--- src/rtl/ps_readout_ctrl.sv ---
// Readout sequencer: fires acquisition triggers, drains the datapath FIFO into a
// valid/ready word stream, and bounds each run by frame count, stop request or timeout.
module ps_readout_ctrl #(
    parameter int FIFO_WIDTH = 36,
    parameter int NDATA      = 10,
    parameter int START_LEN  = 4,
    parameter int GAP_CYC    = 16,
    parameter int TIMEOUT    = 1024
) (
    input  logic                  clk_in,
    input  logic                  rst,
    input  logic                  cmd_start,
    input  logic                  cmd_stop,
    input  logic [15:0]           n_frames,
    input  logic                  mode_cfg,
    output logic                  start_pulse,
    output logic                  mode,
    input  logic                  fifo_empty,
    output logic                  fifo_rd_en,
    input  logic [FIFO_WIDTH-1:0] fifo_q,
    output logic [FIFO_WIDTH-1:0] dout,
    output logic                  dout_valid,
    input  logic                  dout_ready,
    output logic                  busy,
    output logic                  done,
    output logic [15:0]           frame_cnt,
    output logic                  err_timeout
);

    localparam int PH_MAX = (START_LEN > GAP_CYC) ? START_LEN : GAP_CYC;
    localparam int PH_W   = $clog2(PH_MAX + 32'sd1);
    localparam int WC_W   = $clog2(NDATA + 32'sd1);
    localparam int TO_W   = $clog2(TIMEOUT + 32'sd1);

    typedef enum logic [2:0] {
        ST_IDLE    = 3'd0,
        ST_PULSE   = 3'd1,
        ST_COLLECT = 3'd2,
        ST_GAP     = 3'd3,
        ST_FINISH  = 3'd4
    } state_t;

    state_t                  state_r;
    state_t                  next_state_s;
    logic [PH_W-1:0]         phase_cnt_r;
    logic [WC_W-1:0]         word_cnt_r;
    logic [TO_W-1:0]         tmo_cnt_r;
    logic                    rd_pend_r;
    logic                    stop_r;
    logic [15:0]             n_frames_r;
    logic [15:0]             frame_cnt_r;
    logic [15:0]             frame_inc_s;
    logic [FIFO_WIDTH-1:0]   dout_r;
    logic                    dout_valid_r;
    logic                    err_timeout_r;
    logic                    mode_r;
    logic                    start_pulse_r;
    logic                    busy_r;
    logic                    done_r;
    logic                    fifo_rd_en_s;
    logic                    start_pulse_s;
    logic                    busy_s;
    logic                    done_s;
    logic                    last_word_s;
    logic                    timeout_s;
    logic                    run_over_s;

    // The last word of an acquisition is the one landing in dout this cycle.
    assign last_word_s = (state_r == ST_COLLECT) && rd_pend_r &&
                         (word_cnt_r == WC_W'(NDATA - 32'sd1));
    assign timeout_s   = (state_r == ST_COLLECT) && !rd_pend_r &&
                         (tmo_cnt_r == TO_W'(TIMEOUT - 32'sd1));
    assign frame_inc_s = (frame_cnt_r == 16'hFFFF) ? 16'hFFFF : (frame_cnt_r + 16'd1);
    assign run_over_s  = stop_r || cmd_stop ||
                         ((n_frames_r != 16'd0) && (frame_inc_s == n_frames_r));

    // FSM state register
    always_ff @(posedge clk_in or posedge rst) begin
        if (rst) begin
            state_r <= ST_IDLE;
        end else begin
            state_r <= next_state_s;
        end
    end

    // FSM next-state decode
    always_comb begin
        next_state_s = state_r;
        case (state_r)
            ST_IDLE: begin
                if (cmd_start) next_state_s = ST_PULSE;
                else           next_state_s = ST_IDLE;
            end
            ST_PULSE: begin
                if (phase_cnt_r == PH_W'(START_LEN - 32'sd1)) next_state_s = ST_COLLECT;
                else                                          next_state_s = ST_PULSE;
            end
            ST_COLLECT: begin
                if (last_word_s) begin
                    if (run_over_s)                  next_state_s = ST_FINISH;
                    else if (GAP_CYC == 32'sd0)      next_state_s = ST_PULSE;
                    else                             next_state_s = ST_GAP;
                end else if (timeout_s) begin
                    next_state_s = ST_FINISH;
                end else begin
                    next_state_s = ST_COLLECT;
                end
            end
            ST_GAP: begin
                if (phase_cnt_r == PH_W'(GAP_CYC - 32'sd1)) next_state_s = ST_PULSE;
                else                                        next_state_s = ST_GAP;
            end
            ST_FINISH: begin
                if (!dout_valid_r) next_state_s = ST_IDLE;
                else               next_state_s = ST_FINISH;
            end
            default: next_state_s = ST_IDLE;
        endcase
    end

    // FSM outputs; the read strobe stays combinational so it never races fifo_empty
    always_comb begin
        fifo_rd_en_s  = (state_r == ST_COLLECT) && !fifo_empty && !rd_pend_r &&
                        (!dout_valid_r || dout_ready) && !timeout_s;
        start_pulse_s = (next_state_s == ST_PULSE);
        busy_s        = (next_state_s != ST_IDLE);
        done_s        = (state_r == ST_FINISH) && (next_state_s == ST_IDLE);
    end

    // Registered status outputs, aligned with the state they describe
    always_ff @(posedge clk_in or posedge rst) begin
        if (rst) begin
            start_pulse_r <= 1'b0;
            busy_r        <= 1'b0;
            done_r        <= 1'b0;
        end else begin
            start_pulse_r <= start_pulse_s;
            busy_r        <= busy_s;
            done_r        <= done_s;
        end
    end

    // Phase, word and timeout counters
    always_ff @(posedge clk_in or posedge rst) begin
        if (rst) begin
            phase_cnt_r <= '0;
            word_cnt_r  <= '0;
            tmo_cnt_r   <= '0;
        end else begin
            if ((next_state_s != state_r) || ((state_r != ST_PULSE) && (state_r != ST_GAP)))
                phase_cnt_r <= '0;
            else
                phase_cnt_r <= phase_cnt_r + PH_W'(1);
            if (state_r != ST_COLLECT)
                word_cnt_r <= '0;
            else if (rd_pend_r)
                word_cnt_r <= word_cnt_r + WC_W'(1);
            if ((state_r != ST_COLLECT) || rd_pend_r)
                tmo_cnt_r <= '0;
            else
                tmo_cnt_r <= tmo_cnt_r + TO_W'(1);
        end
    end

    // Run context: configuration latched at start, frame count, stop and timeout flags
    always_ff @(posedge clk_in or posedge rst) begin
        if (rst) begin
            n_frames_r    <= 16'd0;
            mode_r        <= 1'b0;
            frame_cnt_r   <= 16'd0;
            err_timeout_r <= 1'b0;
            stop_r        <= 1'b0;
        end else begin
            if ((state_r == ST_IDLE) && cmd_start) begin
                n_frames_r    <= n_frames;
                mode_r        <= mode_cfg;
                frame_cnt_r   <= 16'd0;
                err_timeout_r <= 1'b0;
            end else begin
                if (last_word_s) frame_cnt_r <= frame_inc_s;
                if (timeout_s)   err_timeout_r <= 1'b1;
            end
            if (state_r == ST_IDLE)
                stop_r <= 1'b0;
            else if (cmd_stop)
                stop_r <= 1'b1;
        end
    end

    // Output word register: load on returning read, release on handshake
    always_ff @(posedge clk_in or posedge rst) begin
        if (rst) begin
            rd_pend_r    <= 1'b0;
            dout_r       <= '0;
            dout_valid_r <= 1'b0;
        end else begin
            rd_pend_r <= fifo_rd_en_s;
            if (rd_pend_r) begin
                dout_r       <= fifo_q;
                dout_valid_r <= 1'b1;
            end else if (dout_valid_r && dout_ready) begin
                dout_valid_r <= 1'b0;
            end
        end
    end

    assign start_pulse = start_pulse_r;
    assign busy        = busy_r;
    assign done        = done_r;
    assign fifo_rd_en  = fifo_rd_en_s;
    assign dout        = dout_r;
    assign dout_valid  = dout_valid_r;
    assign mode        = mode_r;
    assign frame_cnt   = frame_cnt_r;
    assign err_timeout = err_timeout_r;

endmodule

--- config.mk ---
export PLATFORM = ihp-sg13g2
export DESIGN_NAME = ps_readout_ctrl
export DESIGN_NICKNAME = d
export VERILOG_FILES = /design/src/rtl/ps_readout_ctrl.sv
export SDC_FILE = /design/constraint.sdc
export NUM_CORES = 1
export LEC_CHECK = 0
export ABC_AREA = 1
export BUFFER_PORTS_ARGS = -buffer_cell sg13g2_buf_1
export CAP_MARGIN = 20
export CORE_AREA = 18 18 153 129
export CTS_CLUSTER_DIAMETER = 150
export CTS_CLUSTER_SIZE = 5
export DETAILED_ROUTE_END_ITERATION = 8
export DIE_AREA = 0 0 171 147
export PLACE_DENSITY = 0.86
export SKIP_CTS_REPAIR_TIMING = 1
export SLEW_MARGIN = 20
export SYNTH_ARGS = -nofsm -noshare
export SYNTH_HDL_FRONTEND = slang
export SYNTH_SLANG_ARGS = --single-unit
--- constraint.sdc ---
create_clock -name clk_in -period 3.8 [get_ports clk_in]
set_clock_uncertainty 0.2 [all_clocks]
set_input_delay 0.19 -clock clk_in [delete_from_list [all_inputs] [get_ports clk_in]]
set_output_delay 0.19 -clock clk_in [all_outputs]
set_load 0.005 [all_outputs]
== Yosys cells after proc, flatten, opt, wreduce, memory -nomap -nowiden ==
Index checks and enable logic that the tools add are counted.

* Add/subtract/negate cells: 4
* Equal/unequal tests: 15
* Muxes and demuxes: 21
* Reductions and logical operators: 31

{| class="wikitable"
|+ Operators with widths
! kind !! number
|-
| 16-bit 2-to-1 mux || 3
|-
| 16-bit by 1-bit adder with 16-bit output, second input constant || 1
|-
| 16-bit equality test || 1
|-
| 16-bit equality test, second input constant || 1
|-
| 16-bit nonzero test || 1
|-
| 3-bit case mux with 5 select lines || 1
|-
| 1-bit logical AND || 13
|-
| 3-bit 2-to-1 mux || 4
|-
| 11-bit by 1-bit adder with 11-bit output, second input constant || 1
|-
| 11-bit by 10-bit equality test with 1-bit output, second input constant || 1
|-
| 11-bit 2-to-1 mux || 1
|-
| 2-bit nonzero test || 5
|-
| 4-bit 2-to-1 mux || 2
|-
| 1-bit 2-to-1 mux || 7
|-
| 3-bit by 1-bit equality test with 1-bit output, second input constant || 2
|-
| 3-bit by 2-bit equality test with 1-bit output, second input constant || 2
|-
| 3-bit logical NOT || 2
|-
| 3-bit by 2-bit inequality test with 1-bit output, second input constant || 2
|-
| 5-bit by 1-bit adder with 5-bit output, second input constant || 1
|-
| 5-bit by 2-bit equality test with 1-bit output, second input constant || 1
|-
| 5-bit by 4-bit equality test with 1-bit output, second input constant || 1
|-
| 1-bit logical OR || 5
|-
| 5-bit 2-to-1 mux || 1
|-
| 4-bit by 1-bit adder with 4-bit output, second input constant || 1
|-
| 7 further kinds || 11
|}

* Register bits: 99
* Bits of input ports: 59
* Output and inout port bits: 59

== Depth between registers and ports, before layout ==
Gate-level depths: netlist of run 1.

* Depth after elaboration: 11
* Gate-level depth with buffers: 25
* Gate-level depth less buffers: 25

== Least setup slack after synthesis of run 1 ==
No wires, ideal clock.

* Kind: register to register
* From: register frame_cnt_r[0], in the netlist frame_cnt[0]
* To: register busy_r, in the netlist busy
* Setup time: 0.120 ns
* Data arrival time: 2.162 ns
* Data required time: 3.480 ns
* Path slack: 1.318 ns
* Cell stages (with the launch flop): 21
* Path buffers: 2
* Period minus slack after synthesis: 2.482 ns
* Cell sequence: dfrbpq_1 -> nand2_2 -> nor3_2 -> nand4_1 -> nor3_2 -> nand4_1 -> nor3_2 -> nand3_1 -> buf_4 -> buf_8 -> nand2_1 -> xnor2_1 -> nor2_1 -> nand2_2 -> nor2_2 -> nand2_2 -> nand2_2 -> nand2_2 -> nand2_2 -> nand3_1 -> or2_1

* Word-level cells in the longest chain between the ends: 9
* Elaborated cells on any way between the ends: 10
* Those cells by class: add/sub: 1; eq/ne: 2; mux: 4; reduce/logical: 3

{| class="wikitable"
|+ RTL lines
! what !! line !! RTL
|-
| from (decl) || 51 || <nowiki>logic [15:0] frame_cnt_r;</nowiki>
|-
| from (signal assigned) || 180 || <nowiki>if (last_word_s) frame_cnt_r <= frame_inc_s;</nowiki>
|-
| 16-bit by 1-bit adder with 16-bit output or 16-bit equality test (tied branches) || 73 || <nowiki>assign frame_inc_s = (frame_cnt_r == 16'hFFFF) ? 16'hFFFF : (frame_cnt_r + 16'd1);</nowiki>
|-
| 16-bit 2-to-1 mux (*) || 73 ||
|-
| 16-bit equality test (*) || 75 || <nowiki>((n_frames_r != 16'd0) && (frame_inc_s == n_frames_r));</nowiki>
|-
| 1-bit logical AND (*) || 75 ||
|-
| 1-bit logical OR (*) || 74 || <nowiki>assign run_over_s = stop_r || cmd_stop ||</nowiki>
|-
| 3-bit 2-to-1 mux (*) || 100 || <nowiki>if (run_over_s) next_state_s = ST_FINISH;</nowiki>
|-
| 3-bit 2-to-1 mux (*) || 99 || <nowiki>if (last_word_s) begin</nowiki>
|-
| 3-bit case mux with 5 select lines (*) || 89 || <nowiki>case (state_r)</nowiki>
|-
| named net next_state_s[1] || 44 || <nowiki>state_t next_state_s;</nowiki>
|-
| 3-bit nonzero test (*) || 126 || <nowiki>busy_s = (next_state_s != ST_IDLE);</nowiki>
|-
| named net busy_s || 62 || <nowiki>logic busy_s;</nowiki>
|-
| to (signal assigned) || 138 || <nowiki>busy_r <= busy_s;</nowiki>
|-
| to (decl) || 58 || <nowiki>logic busy_r;</nowiki>
|}

Mark *: on every way through the listed nets, which the timed path passes. The rest lies on a longest branch.
A chain may end at the register's enable or synchronous reset.

== Worst setup path in the final report of run 1 ==
* From: register frame_cnt_r[0], in the netlist frame_cnt[0]
* To: register phase_cnt_r[3]

* Word-level cells in the longest chain between the ends: 11
* Elaborated cells on any way between the ends: 12
* Those cells by class: add/sub: 1; eq/ne: 3; mux: 5; reduce/logical: 3

{| class="wikitable"
|+ RTL lines
! what !! line !! RTL
|-
| 16-bit by 1-bit adder with 16-bit output or 16-bit equality test (tied branches) || 73 ||
|-
| 16-bit 2-to-1 mux (*) || 73 ||
|-
| 16-bit equality test (*) || 75 ||
|-
| 1-bit logical AND (*) || 75 ||
|-
| 1-bit logical OR (*) || 74 ||
|-
| 3-bit 2-to-1 mux (*) || 100 ||
|-
| 3-bit 2-to-1 mux (*) || 99 ||
|-
| 3-bit case mux with 5 select lines (*) || 89 ||
|-
| 3-bit inequality test (*) || 150 || <nowiki>if ((next_state_s != state_r) || ((state_r != ST_PULSE) && (state_r != ST_GAP)))</nowiki>
|-
| 1-bit logical OR (*) || 150 ||
|-
| 5-bit 2-to-1 mux (*) || 150 ||
|-
| to (signal assigned) || 153 || <nowiki>phase_cnt_r <= phase_cnt_r + PH_W'(1);</nowiki>
|-
| to (decl) || 45 || <nowiki>logic [PH_W-1:0] phase_cnt_r;</nowiki>
|}

Every way passes the cells marked *; elsewhere a longest branch is shown, timed or not.

==> results of run 1 <==
[area by class of cell]
type,count,share of cell area (%)
Inverter,58,3.003
Multi-Input combinational cell,294,27.67
Sequential cell,99,45.61
Clock buffer,17,3.685
Clock inverter,13,0.6654
Timing Repair Buffer,210,19.37
[per-stage QoR]
step	setup WS, ns	utilization, %
floorplan	1.318	-
global placement	0.8933	62.50
detailed placement	0.6769	62.50
CTS	0.6686	65.64
global route	0.2805	72.18
finish	0.5803	72.18
[worst register-to-register path, stage by stage (launching register included)]
cell	delay [ns]
dfrbpq_1	0.25
nand2_2	0.09
nor3_2	0.13
nand4_1	0.31
nor3_2	0.23
nand4_1	0.29
nor3_2	0.19
nand3_1	0.32
buf_1	0.21
buf_1	0.13
nand2_1	0.07
nand2_1	0.09
nand2_2	0.06
nor2_2	0.04
nand2_1	0.05
nor2_2	0.04
nand2_2	0.03
nand2_2	0.05
nand2_2	0.05
nand2_2	0.05
nand3_1	0.06
nand2_2	0.08
nor2b_1	0.08
[worst paths after layout]
| check | start | endpoint | slack, ns | cells after the start |
|---|---|---|---|---|
| hold / removal | tmo_cnt_r[0]$_DFF_PP0_ | tmo_cnt_r[0]$_DFF_PP0_ | 0.08 | 1 |
| setup / recovery | frame_cnt[0]$_DFFE_PP0P_ | phase_cnt_r[3]$_DFF_PP0_ | 0.58 | 22 |
| hold reg to reg | tmo_cnt_r[0]$_DFF_PP0_ | tmo_cnt_r[0]$_DFF_PP0_ | 0.08 | 1 |
| setup reg to reg | frame_cnt[0]$_DFFE_PP0P_ | phase_cnt_r[3]$_DFF_PP0_ | 0.58 | 22 |
| max in group asynchronous | rst | dout[7]$_DFFE_PP0P_ | 2.14 | 7 |
| min in group asynchronous | rst | dout[26]$_DFFE_PP0P_ | 0.30 | 3 |
[power by group]
part / switching, uW / internal (uW)
Sequential: 135 / 1870
Clock: 259 / 328
Combinational: 359 / 354
[routing by layer]
layer   track usage (%)  part of all wire [%]
Metal5                0                     0
Metal4          0.05398                   6.2
Metal3            11.93                    38
Metal2            23.88                    56
[kinds of logic (layout without fill, tap and decap cells)]
family                    count (synthesis)  in the layout  share of synthesized area, %
AOI/OAI and AO/OA                        43             43                         4.718
buffers and inverters                    71            298                         5.749
muxes                                    38             38                         8.339
DFF                                      99             99                         58.66
xor gates and xnor gates                 14             14                         2.458
and+or+nand+nor                         199            199                         20.08
[flip-flops by register name, summed over array words and instances (netlist names)]
signal,flops
busy,1
done,1
dout,36
dout_valid,1
err_timeout,1
frame_cnt,16
mode,1
n_frames_r,16
phase_cnt_r,5
rd_pend_r,1
start_pulse,1
state_r,3
stop_r,1
tmo_cnt_r,11
word_cnt_r,4
[placed cells by master, fill, tap and decap left out, drive strengths merged]
master       count
nor4             2
nand3           23
xor2             2
dlygate4sd3     59
mux2            38
nand2b           6
nand4            3
nand2           94
buf            168
inv             71
a21oi           22
nand3b           1
o21ai           21
dfrbpq          99
nor2b            9
nor2            45
nor3            15
or2              1
xnor2           12
==> out/qor.csv, run 1 <==
metric;value;unit
worst_setup_path_start_kind;flop;
final_layout_size_suffix_gt1_share;5.933;%
die_h;147;um
gp_congestion;0.5055;
fin_area;0.01063;mm^2
dp_cells;602;
ys_ff_latch;99;
max-cap-violations;0;
end_kind;flop;
wl_per_cell;26.56;um
hold_class;flop to flop;
tns;0;ns
synth_warnings;1;
synth_top_area_share;58.66;%
dp_hpwl;12850;um
grt_max_degree;17;
synth_flop_cell;dfrbpq_1;
diodes;0;
cp_slowest_cell;nand3_1;
tightest_slew;0.3095;ns
cts-root-buf;buf_4;
synth.most_common_cell;dfrbpq_1;
period_share;84.73;%
arrival;3.23;ns
cp_max_fo;8;
rsz0062_at_grt;false;
drc;0;
critPathKind;flop to flop;
cts_buffer_depth;2;
routed-wl-metal3;6912;um
synth_cells;464;
cellPowerDensity;311.2;mW/mm^2
synth_area_per_cell;17.82;um^2
pin_count;118;
finalPower;3309;uW
finalCriticalPeriod;3.220;ns
seqCellArea;0.004850;mm^2
die_x;171;um
rows;29;
start_util;56.12;%
first_pass_iters;5;
final_cells;691;
ant_nets;0;
clk_pin_slew;0.04;ns
cts_tree;done;
fin_nets;739;
slew_headroom;87.66;%
hold_viol_final;0;
ir_drop;2808;uV
area_growth_syn_to_layout;28.62;%
critPathBufInv;2;
drv_fanout;1;
tap_cells;0;
yosys-top-cells-count;dfrbpq_1, nand2_1, inv_1;
cpMostUsedCell;nand2_2;
synth_top_area_cell;dfrbpq_1;
grt_pass1_vias;3666;
crit_chain;nand2_2 -> nor3_2 -> nand4_1 -> nor3_2 -> nand4_1 -> nor3_2 -> nand3_1 -> buf_1 -> buf_1 -> nand2_1 -> nand2_1 -> nand2_2 -> nor2_2 -> nand2_1 -> nor2_2 -> nand2_2 -> nand2_2 -> nand2_2 -> nand2_2 -> nand3_1 -> nand2_2 -> nor2b_1;
multi_input_area;0.002943;mm^2
metal2_length;10310;um
clk_latency;0.34;ns
wl_metal4;1129;um
violations;max-fanout violations;
power_leakage;0.3399;uW
setup_viol;0;
netlist_top_cells_area;dfrbpq_1, mux2_1, nand2_1, inv_1, nor2_1;
via_per_inst;5.990;
core-area;0.01473;mm^2
synth_nets;523;
fill_cells;611;
place_area;0.009208;mm^2
max_freq;310.6;MHz
wirelength;18350;um
outcome;finished with violations;
htreeDepth;4;
cts_buffers;17;
max_stage_delay;0.32;ns
synthDistinctLibCells;25;
grt.total_usage;8.633;%
crit_required;3.81;ns
antenna_found_initial;0;
ys_seq_area_share;58.66;%
path_delay_family;simple AND/OR/NAND/NOR gates;
design.die.area;0.02514;mm^2
drt-initial-drc-count;395;
drv_slew;0;
clkSinkCount;99;
route.vias.total;4139;
grt_pass1_wl;24620;um
hold_ws;0.08021;ns
grt.overflow.total;0;
netlist_area;0.008268;mm^2
portBuffers;117;
No activity file was read; power rests on OpenSTA's default activity.
==> inputs of run 2 (changes only) <==
ABC_AREA = 0   (was 1)
CORE_AREA = 18 18 165 139   (was 18 18 153 129)
DIE_AREA = 0 0 183 157   (was 0 0 171 147)
PLACE_DENSITY = 0.81   (was 0.86)
clock period = 3.2 ns   (was 3.8 ns; I/O delays follow)
==> run 2 against run 1 <==
  * The run ends with negative hold slack, max-fanout violations unresolved
  * Critical path depth is 14 lower
  * Worst setup slack better by 0.10 ns
  * Hold slack worse by 0.082 ns
  * Register-to-register slack better by 0.10 ns
  * Final area is 11% higher
  * Core utilization is 3.5 points lower
  * Routed wire length is 15% higher
  * Count of clock-buffer cells in the layout stayed put
  * Area after synthesis is 13% higher
  * Via count is 10% higher
  * Clock power is 94% higher
==> out/qor.csv, run 2 <==
metric;value;unit;change
finalPower;4647;uW;+40%
synth_cells;504;;+8.6%
grt.overflow.total;0;;unchanged
critPathBufInv;0;;-2
rows;31;;+6.9%
via_per_inst;6.447;;+7.6%
dp_hpwl;14910;um;+16%
critPathKind;flop to flop;;
max-cap-violations;0;;unchanged
fin_nets;757;;+2.4%
cellPowerDensity;394.2;mW/mm^2;+27%
hold_viol_final;1;;+1
ant_nets;0;;unchanged
max_freq;397.6;MHz;+28%
portBuffers;117;;unchanged
final_layout_size_suffix_gt1_share;3.949;%;-2.0 points
grt_max_degree;17;;unchanged
synth_nets;563;;+7.6%
synth_area_per_cell;18.60;um^2;+4.4%
worst_setup_path_start_kind;flop;;
crit_chain;nand4_1 -> nor4_2 -> a21oi_1 -> mux2_2 -> a221oi_1 -> nor4_1 -> a21o_2 -> a22oi_1;;
synthDistinctLibCells;35;;+40%
grt.total_usage;9.112;%;+0.48 points
drc;0;;unchanged
clk_pin_slew;0.03;ns;about the same
cp_slowest_cell;nand4_1;;
violations;negative hold slack, max-fanout violations;;
arrival;2.47;ns;-0.76 ns
r2r_setup_slack;0.69;ns;+0.10 ns
first_pass_iters;5;;unchanged
path_delay_family;simple AND/OR/NAND/NOR gates;;
cts-root-buf;buf_8;;
die_h;157;um;+6.8%
gp_congestion;0.5119;;+1.3%
tns;0;ns;unchanged
regToRegEndpoint;start_pulse$_DFF_PP0_;;
wirelength;21050;um;+15%
cts_buffers;17;;unchanged
area_growth_syn_to_layout;25.72;%;
wl_per_cell;29.69;um;+12%
drv_slew;0;;unchanged
drv_fanout;1;;unchanged
hold_class;primary input to asynchronous set/reset pin;;
start_util;54.65;%;-1.5 points
grt_pass1_vias;4334;;+18%
finalCriticalPeriod;2.515;ns;-0.7047 ns
grt_pass1_wl;29870;um;+21%
route.vias.total;4571;;+10%
synth_warnings;1;;unchanged
reg2reg_depth;8;;-64%
core-area;0.01716;mm^2;+16%
rsz0062_at_grt;false;;
tightest_slew;0.5792;ns;+0.2697 ns
ys_seq_area_share;51.73;%;-6.9 points
netlist_area;0.009375;mm^2;+13%
outcome;finished with violations;;
utilization;68.70;%;-3.5 points
synth_top_area_share;51.73;%;-6.9 points
largest_reg_flops;36;;unchanged
ys_ff_latch;99;;unchanged
reg2reg_from;frame_cnt[1]$_DFFE_PP0P_;;
clk_latency;0.30;ns;-0.04 ns
hold_ws;-0.001386;ns;-0.08159 ns
die_x;183;um;+7.0%
cts_tree;done;;
netlist_top_cells_area;dfrbpq_1, mux2_1, nor2_1, a21oi_1, xnor2_1;;
ir_drop;6274;uV;+120%
final_cell_mix;buf_1, dfrbpq_1, dlygate4sd3_1;;
design.die.area;0.02873;mm^2;+14%
synth_top_area_cell;dfrbpq_1;;
power_leakage;0.4333;uW;+27%
max_stage_delay;0.53;ns;+0.21 ns
period_share;78.59;%;-6.1 points
diodes;0;;unchanged
pin_count;118;;unchanged
synth.most_common_cell;dfrbpq_1;;
mostFrequentLayoutCell;buf_1;;
cts_buffer_depth;2;;unchanged
drt-initial-drc-count;342;;-13%
setup_viol;0;;unchanged
clkSinkCount;99;;unchanged
cp_max_fo;8;;unchanged
htreeDepth;4;;unchanged
cp.depth;8;;-64%
end_kind;flop;;
synth_flop_cell;dfrbpq_1;;
antenna_found_initial;0;;unchanged
slew_headroom;76.90;%;-11 points
crit_required;3.15;ns;-0.66 ns
tap_cells;0;;unchanged
yosys-top-cells-count;dfrbpq_1, mux2_1, nor2_1;;
[run 2: how the worst max path moves through the flow]
stage                                   startpoint                     to  slack (ns)
after detailed placement  frame_cnt[1]$_DFFE_PP0P_  start_pulse$_DFF_PP0_        0.81
final                     frame_cnt[1]$_DFFE_PP0P_  start_pulse$_DFF_PP0_        0.69
after floorplan                                rst         busy$_DFF_PP0_        0.93
after global routing      frame_cnt[1]$_DFFE_PP0P_  start_pulse$_DFF_PP0_        0.58
after global placement    frame_cnt[1]$_DFFE_PP0P_  start_pulse$_DFF_PP0_        0.93
after CTS                 frame_cnt[1]$_DFFE_PP0P_  start_pulse$_DFF_PP0_        0.77
[run 2: final cells by class]
cell class              instances  area [um^2]
fillers                       729         5369
flip-flops and latches         99         4850
multi-input cells             350         3952
repair buffers                213         2072
clock buffers                  17        749.3
inverters                      17        92.53
clock inverters                13        70.76
[run 2: per-stage QoR]
step / hold slack, ns / cells / setup WS [ns] / instance area [um^2]
floorplan: 0.03653 / 504 / 0.9271 / 9375
global placement: 0.07376 / 621 / 0.9296 / 10020
detailed placement: 0.08344 / 621 / 0.8119 / 10020
CTS: -0.2147 / 651 / 0.7728 / 10840
global route: -0.008152 / 709 / 0.5839 / 11790
finish: -0.001386 / 709 / 0.6850 / 11790
[run 2: layer usage]
| metal | share of wire [%] | global-route usage, % | vias to the layer above | wire length [um] |
|---|---|---|---|---|
| Metal3 | 40 | 13.53 | 187 | 8397 |
| Metal2 | 55 | 24.22 | 2136 | 11530 |
| Metal5 | 0.038 | 0 | - | 8 |
| Metal1 | - | - | 2246 | - |
| Metal4 | 5.3 | 0.09645 | 2 | 1108 |
[run 2: cell families (layout without fill, tap and decap cells)]
logic type / Yosys count / after routing / synth area share [%]
simple gates: 189 / 189 / 18.66
flops: 99 / 99 / 51.73
compound gates: 79 / 79 / 8.747
buf+inv: 55 / 260 / 6.116
mux: 52 / 52 / 10.10
xor+xnor: 30 / 30 / 4.645
[run 2: power by group]
| group | internal (uW) | switching [uW] | total, uW |
|---|---|---|---|
| Clock | 760 | 379 | 1140 |
| Combinational | 527 | 472 | 998 |
| Sequential | 2270 | 237 | 2510 |
==> inputs of run 3 (changes only) <==
CORE_AREA = 18 18 173 145   (was 18 18 165 139)
DIE_AREA = 0 0 191 163   (was 0 0 183 157)
PLACE_DENSITY = 0.77   (was 0.81)
clock period = 2.1 ns   (was 3.2 ns; I/O delays follow)
==> run 3 against run 2 <==
  * The flow finishes with violations (max-fanout violations)
  * Sequential share of layout area fell by 1.1 points
  * Routed wire length is 1.7% higher
  * Core utilization fell by 5.9 points
  * Register-to-register slack got worse by 0.57 ns
  * Combinational power up 55%
  * Final area grew 2.7%
  * Final cell count up 4.7%
  * Count of clock-buffer cells in the layout did not move
  * Critical endpoint unchanged
  * Largest cell class unchanged
==> out/qor.csv, run 3 (synthesis results as in run 2) <==
metric;value;unit;change
layout_setup_ws;0.1129;ns;-0.5722 ns
cts_buffer_depth;2;;unchanged
end_kind;flop;;
max_freq;503.2;MHz;+27%
outcome;finished with violations;;
route.vias.total;4699;;+2.8%
violations;max-fanout violations;;
crit_required;2.07;ns;-1.08 ns
critPathKind;flop to flop;;
finalCriticalPeriod;1.987;ns;-0.5278 ns
die_x;191;um;+4.4%
period_share;94.63;%;+16 points
core-area;0.01928;mm^2;+12%
slew_headroom;82.15;%;+5.2 points
wl_per_cell;28.84;um;-2.8%
ant_nets;0;;unchanged
cts-root-buf;buf_8;;
htreeDepth;4;;unchanged
diodes;0;;unchanged
hold_depth;1;;
fill_cells;894;;+23%
grt.overflow.total;0;;unchanged
multi_input_area;0.003974;mm^2;+0.55%
area_growth_syn_to_layout;29.07;%;
metal2_length;11800;um;+2.3%
final_layout_size_suffix_gt1_share;5.526;%;+1.6 points
grt.total_usage;8.246;%;-0.87 points
rows;33;;+6.5%
wl_metal4;899;um;-19%
final_cells;742;;+4.7%
pre_cts_ws;0.003037;ns;-0.8089 ns
grt_pass1_vias;4399;;+1.5%
tap_cells;0;;unchanged
max-cap-violations;0;;unchanged
hold_viol_final;0;;-1
worst_setup_path_start_kind;flop;;
utilization;62.76;%;-5.9 points
fin_nets;790;;+4.4%
dp_hpwl;15350;um;+2.9%
tightest_slew;0.4476;ns;-0.1316 ns
pin_count;118;;unchanged
first_pass_iters;4;;-1
grt_max_degree;17;;unchanged
setup_viol;0;;unchanged
finalPower;7118;uW;+53%
drv_fanout;1;;unchanged
power_leakage;0.5491;uW;+27%
cp_max_fo;6;;-2
final_cell_mix;buf_1, dfrbpq_1, dlygate4sd3_1;;
clkSinkCount;99;;unchanged
gp_congestion;0.4996;;-2.4%
cts_buffers;17;;unchanged
cts_tree;done;;
cellPowerDensity;588.3;mW/mm^2;+49%
largest_reg_flops;36;;unchanged
arrival;1.95;ns;-0.52 ns
die_h;163;um;+3.8%
portBuffers;117;;unchanged
drt-initial-drc-count;323;;-5.6%
grt_pass1_wl;29690;um;-0.63%
drc;0;;unchanged
hold_ws;0.1025;ns;+0.1039 ns
drv_slew;0;;unchanged
wirelength;21400;um;+1.7%
mostFrequentLayoutCell;buf_1;;
antenna_found_initial;0;;unchanged
seqCellArea;0.004850;mm^2;unchanged
hold_class;flop to flop;;
clk_latency;0.29;ns;about the same
reg2reg_depth;9;;+1
clk_pin_slew;0.03;ns;about the same
routed-wl-metal3;8649;um;+3.0%
via_per_inst;6.333;;-1.8%
dp_cells;640;;+3.1%
start_util;48.63;%;-6.0 points
ir_drop;6707;uV;+6.9%
design.die.area;0.03113;mm^2;+8.4%
-- run 3: cell count changes in the layout (fill, tap and decap cells not counted), sizes merged --
cell         previous run  this run
dlygate4sd3            58        59
buf                   172       204
-- run 3: final timing paths --
path	startpoint	endpoint	slack, ns
max	frame_cnt[1]$_DFFE_PP0P_	start_pulse$_DFF_PP0_	0.11
min	phase_cnt_r[0]$_DFF_PP0_	phase_cnt_r[0]$_DFF_PP0_	0.10
max reg2reg	frame_cnt[1]$_DFFE_PP0P_	start_pulse$_DFF_PP0_	0.11
min reg2reg	phase_cnt_r[0]$_DFF_PP0_	phase_cnt_r[0]$_DFF_PP0_	0.10
max in group asynchronous	rst	dout[28]$_DFFE_PP0P_	0.80
min in group asynchronous	rst	tmo_cnt_r[4]$_DFF_PP0_	0.36
-- run 3: critical path, stage by stage, from the launching register on --
cell	delay [ns]
dfrbpq_1	0.24
nand4_1	0.17
buf_2	0.16
nor4_2	0.20
o21ai_1	0.13
a221oi_1	0.20
nand4_1	0.16
nor4_1	0.18
a21o_2	0.15
a22oi_1	0.06
-- run 3: area by class of cell --
class,count,share of cell area [%]
clock buffers,17,6.193
multi-input cells,350,32.84
flip-flops and latches,99,40.08
repair buffers,246,19.52
clock inverters,13,0.5848
inverters,17,0.7797
-- run 3: per-layer routing --
metal	GRT usage, %	vias to the layer above	share of wire, %
Metal3	12.56	171	40
Metal1	-	2317	-
Metal2	21.38	2203	55
Metal4	0.1019	8	4.2
Metal5	0	-	0.24
-- run 3: per-stage QoR --
stage | area, um^2 | setup TNS (ns)
global placement | 10190 | 0
global route | 12100 | -0.01145
floorplan | 9377 | 0
detailed placement | 10190 | 0
finish | 12100 | 0
CTS | 11010 | -0.006123
-- run 3: where the power goes --
part / internal (uW) / switching [uW]
registers: 3460 / 361
logic: 817 / 737
clock network: 1160 / 582
total: 5440 / 1680
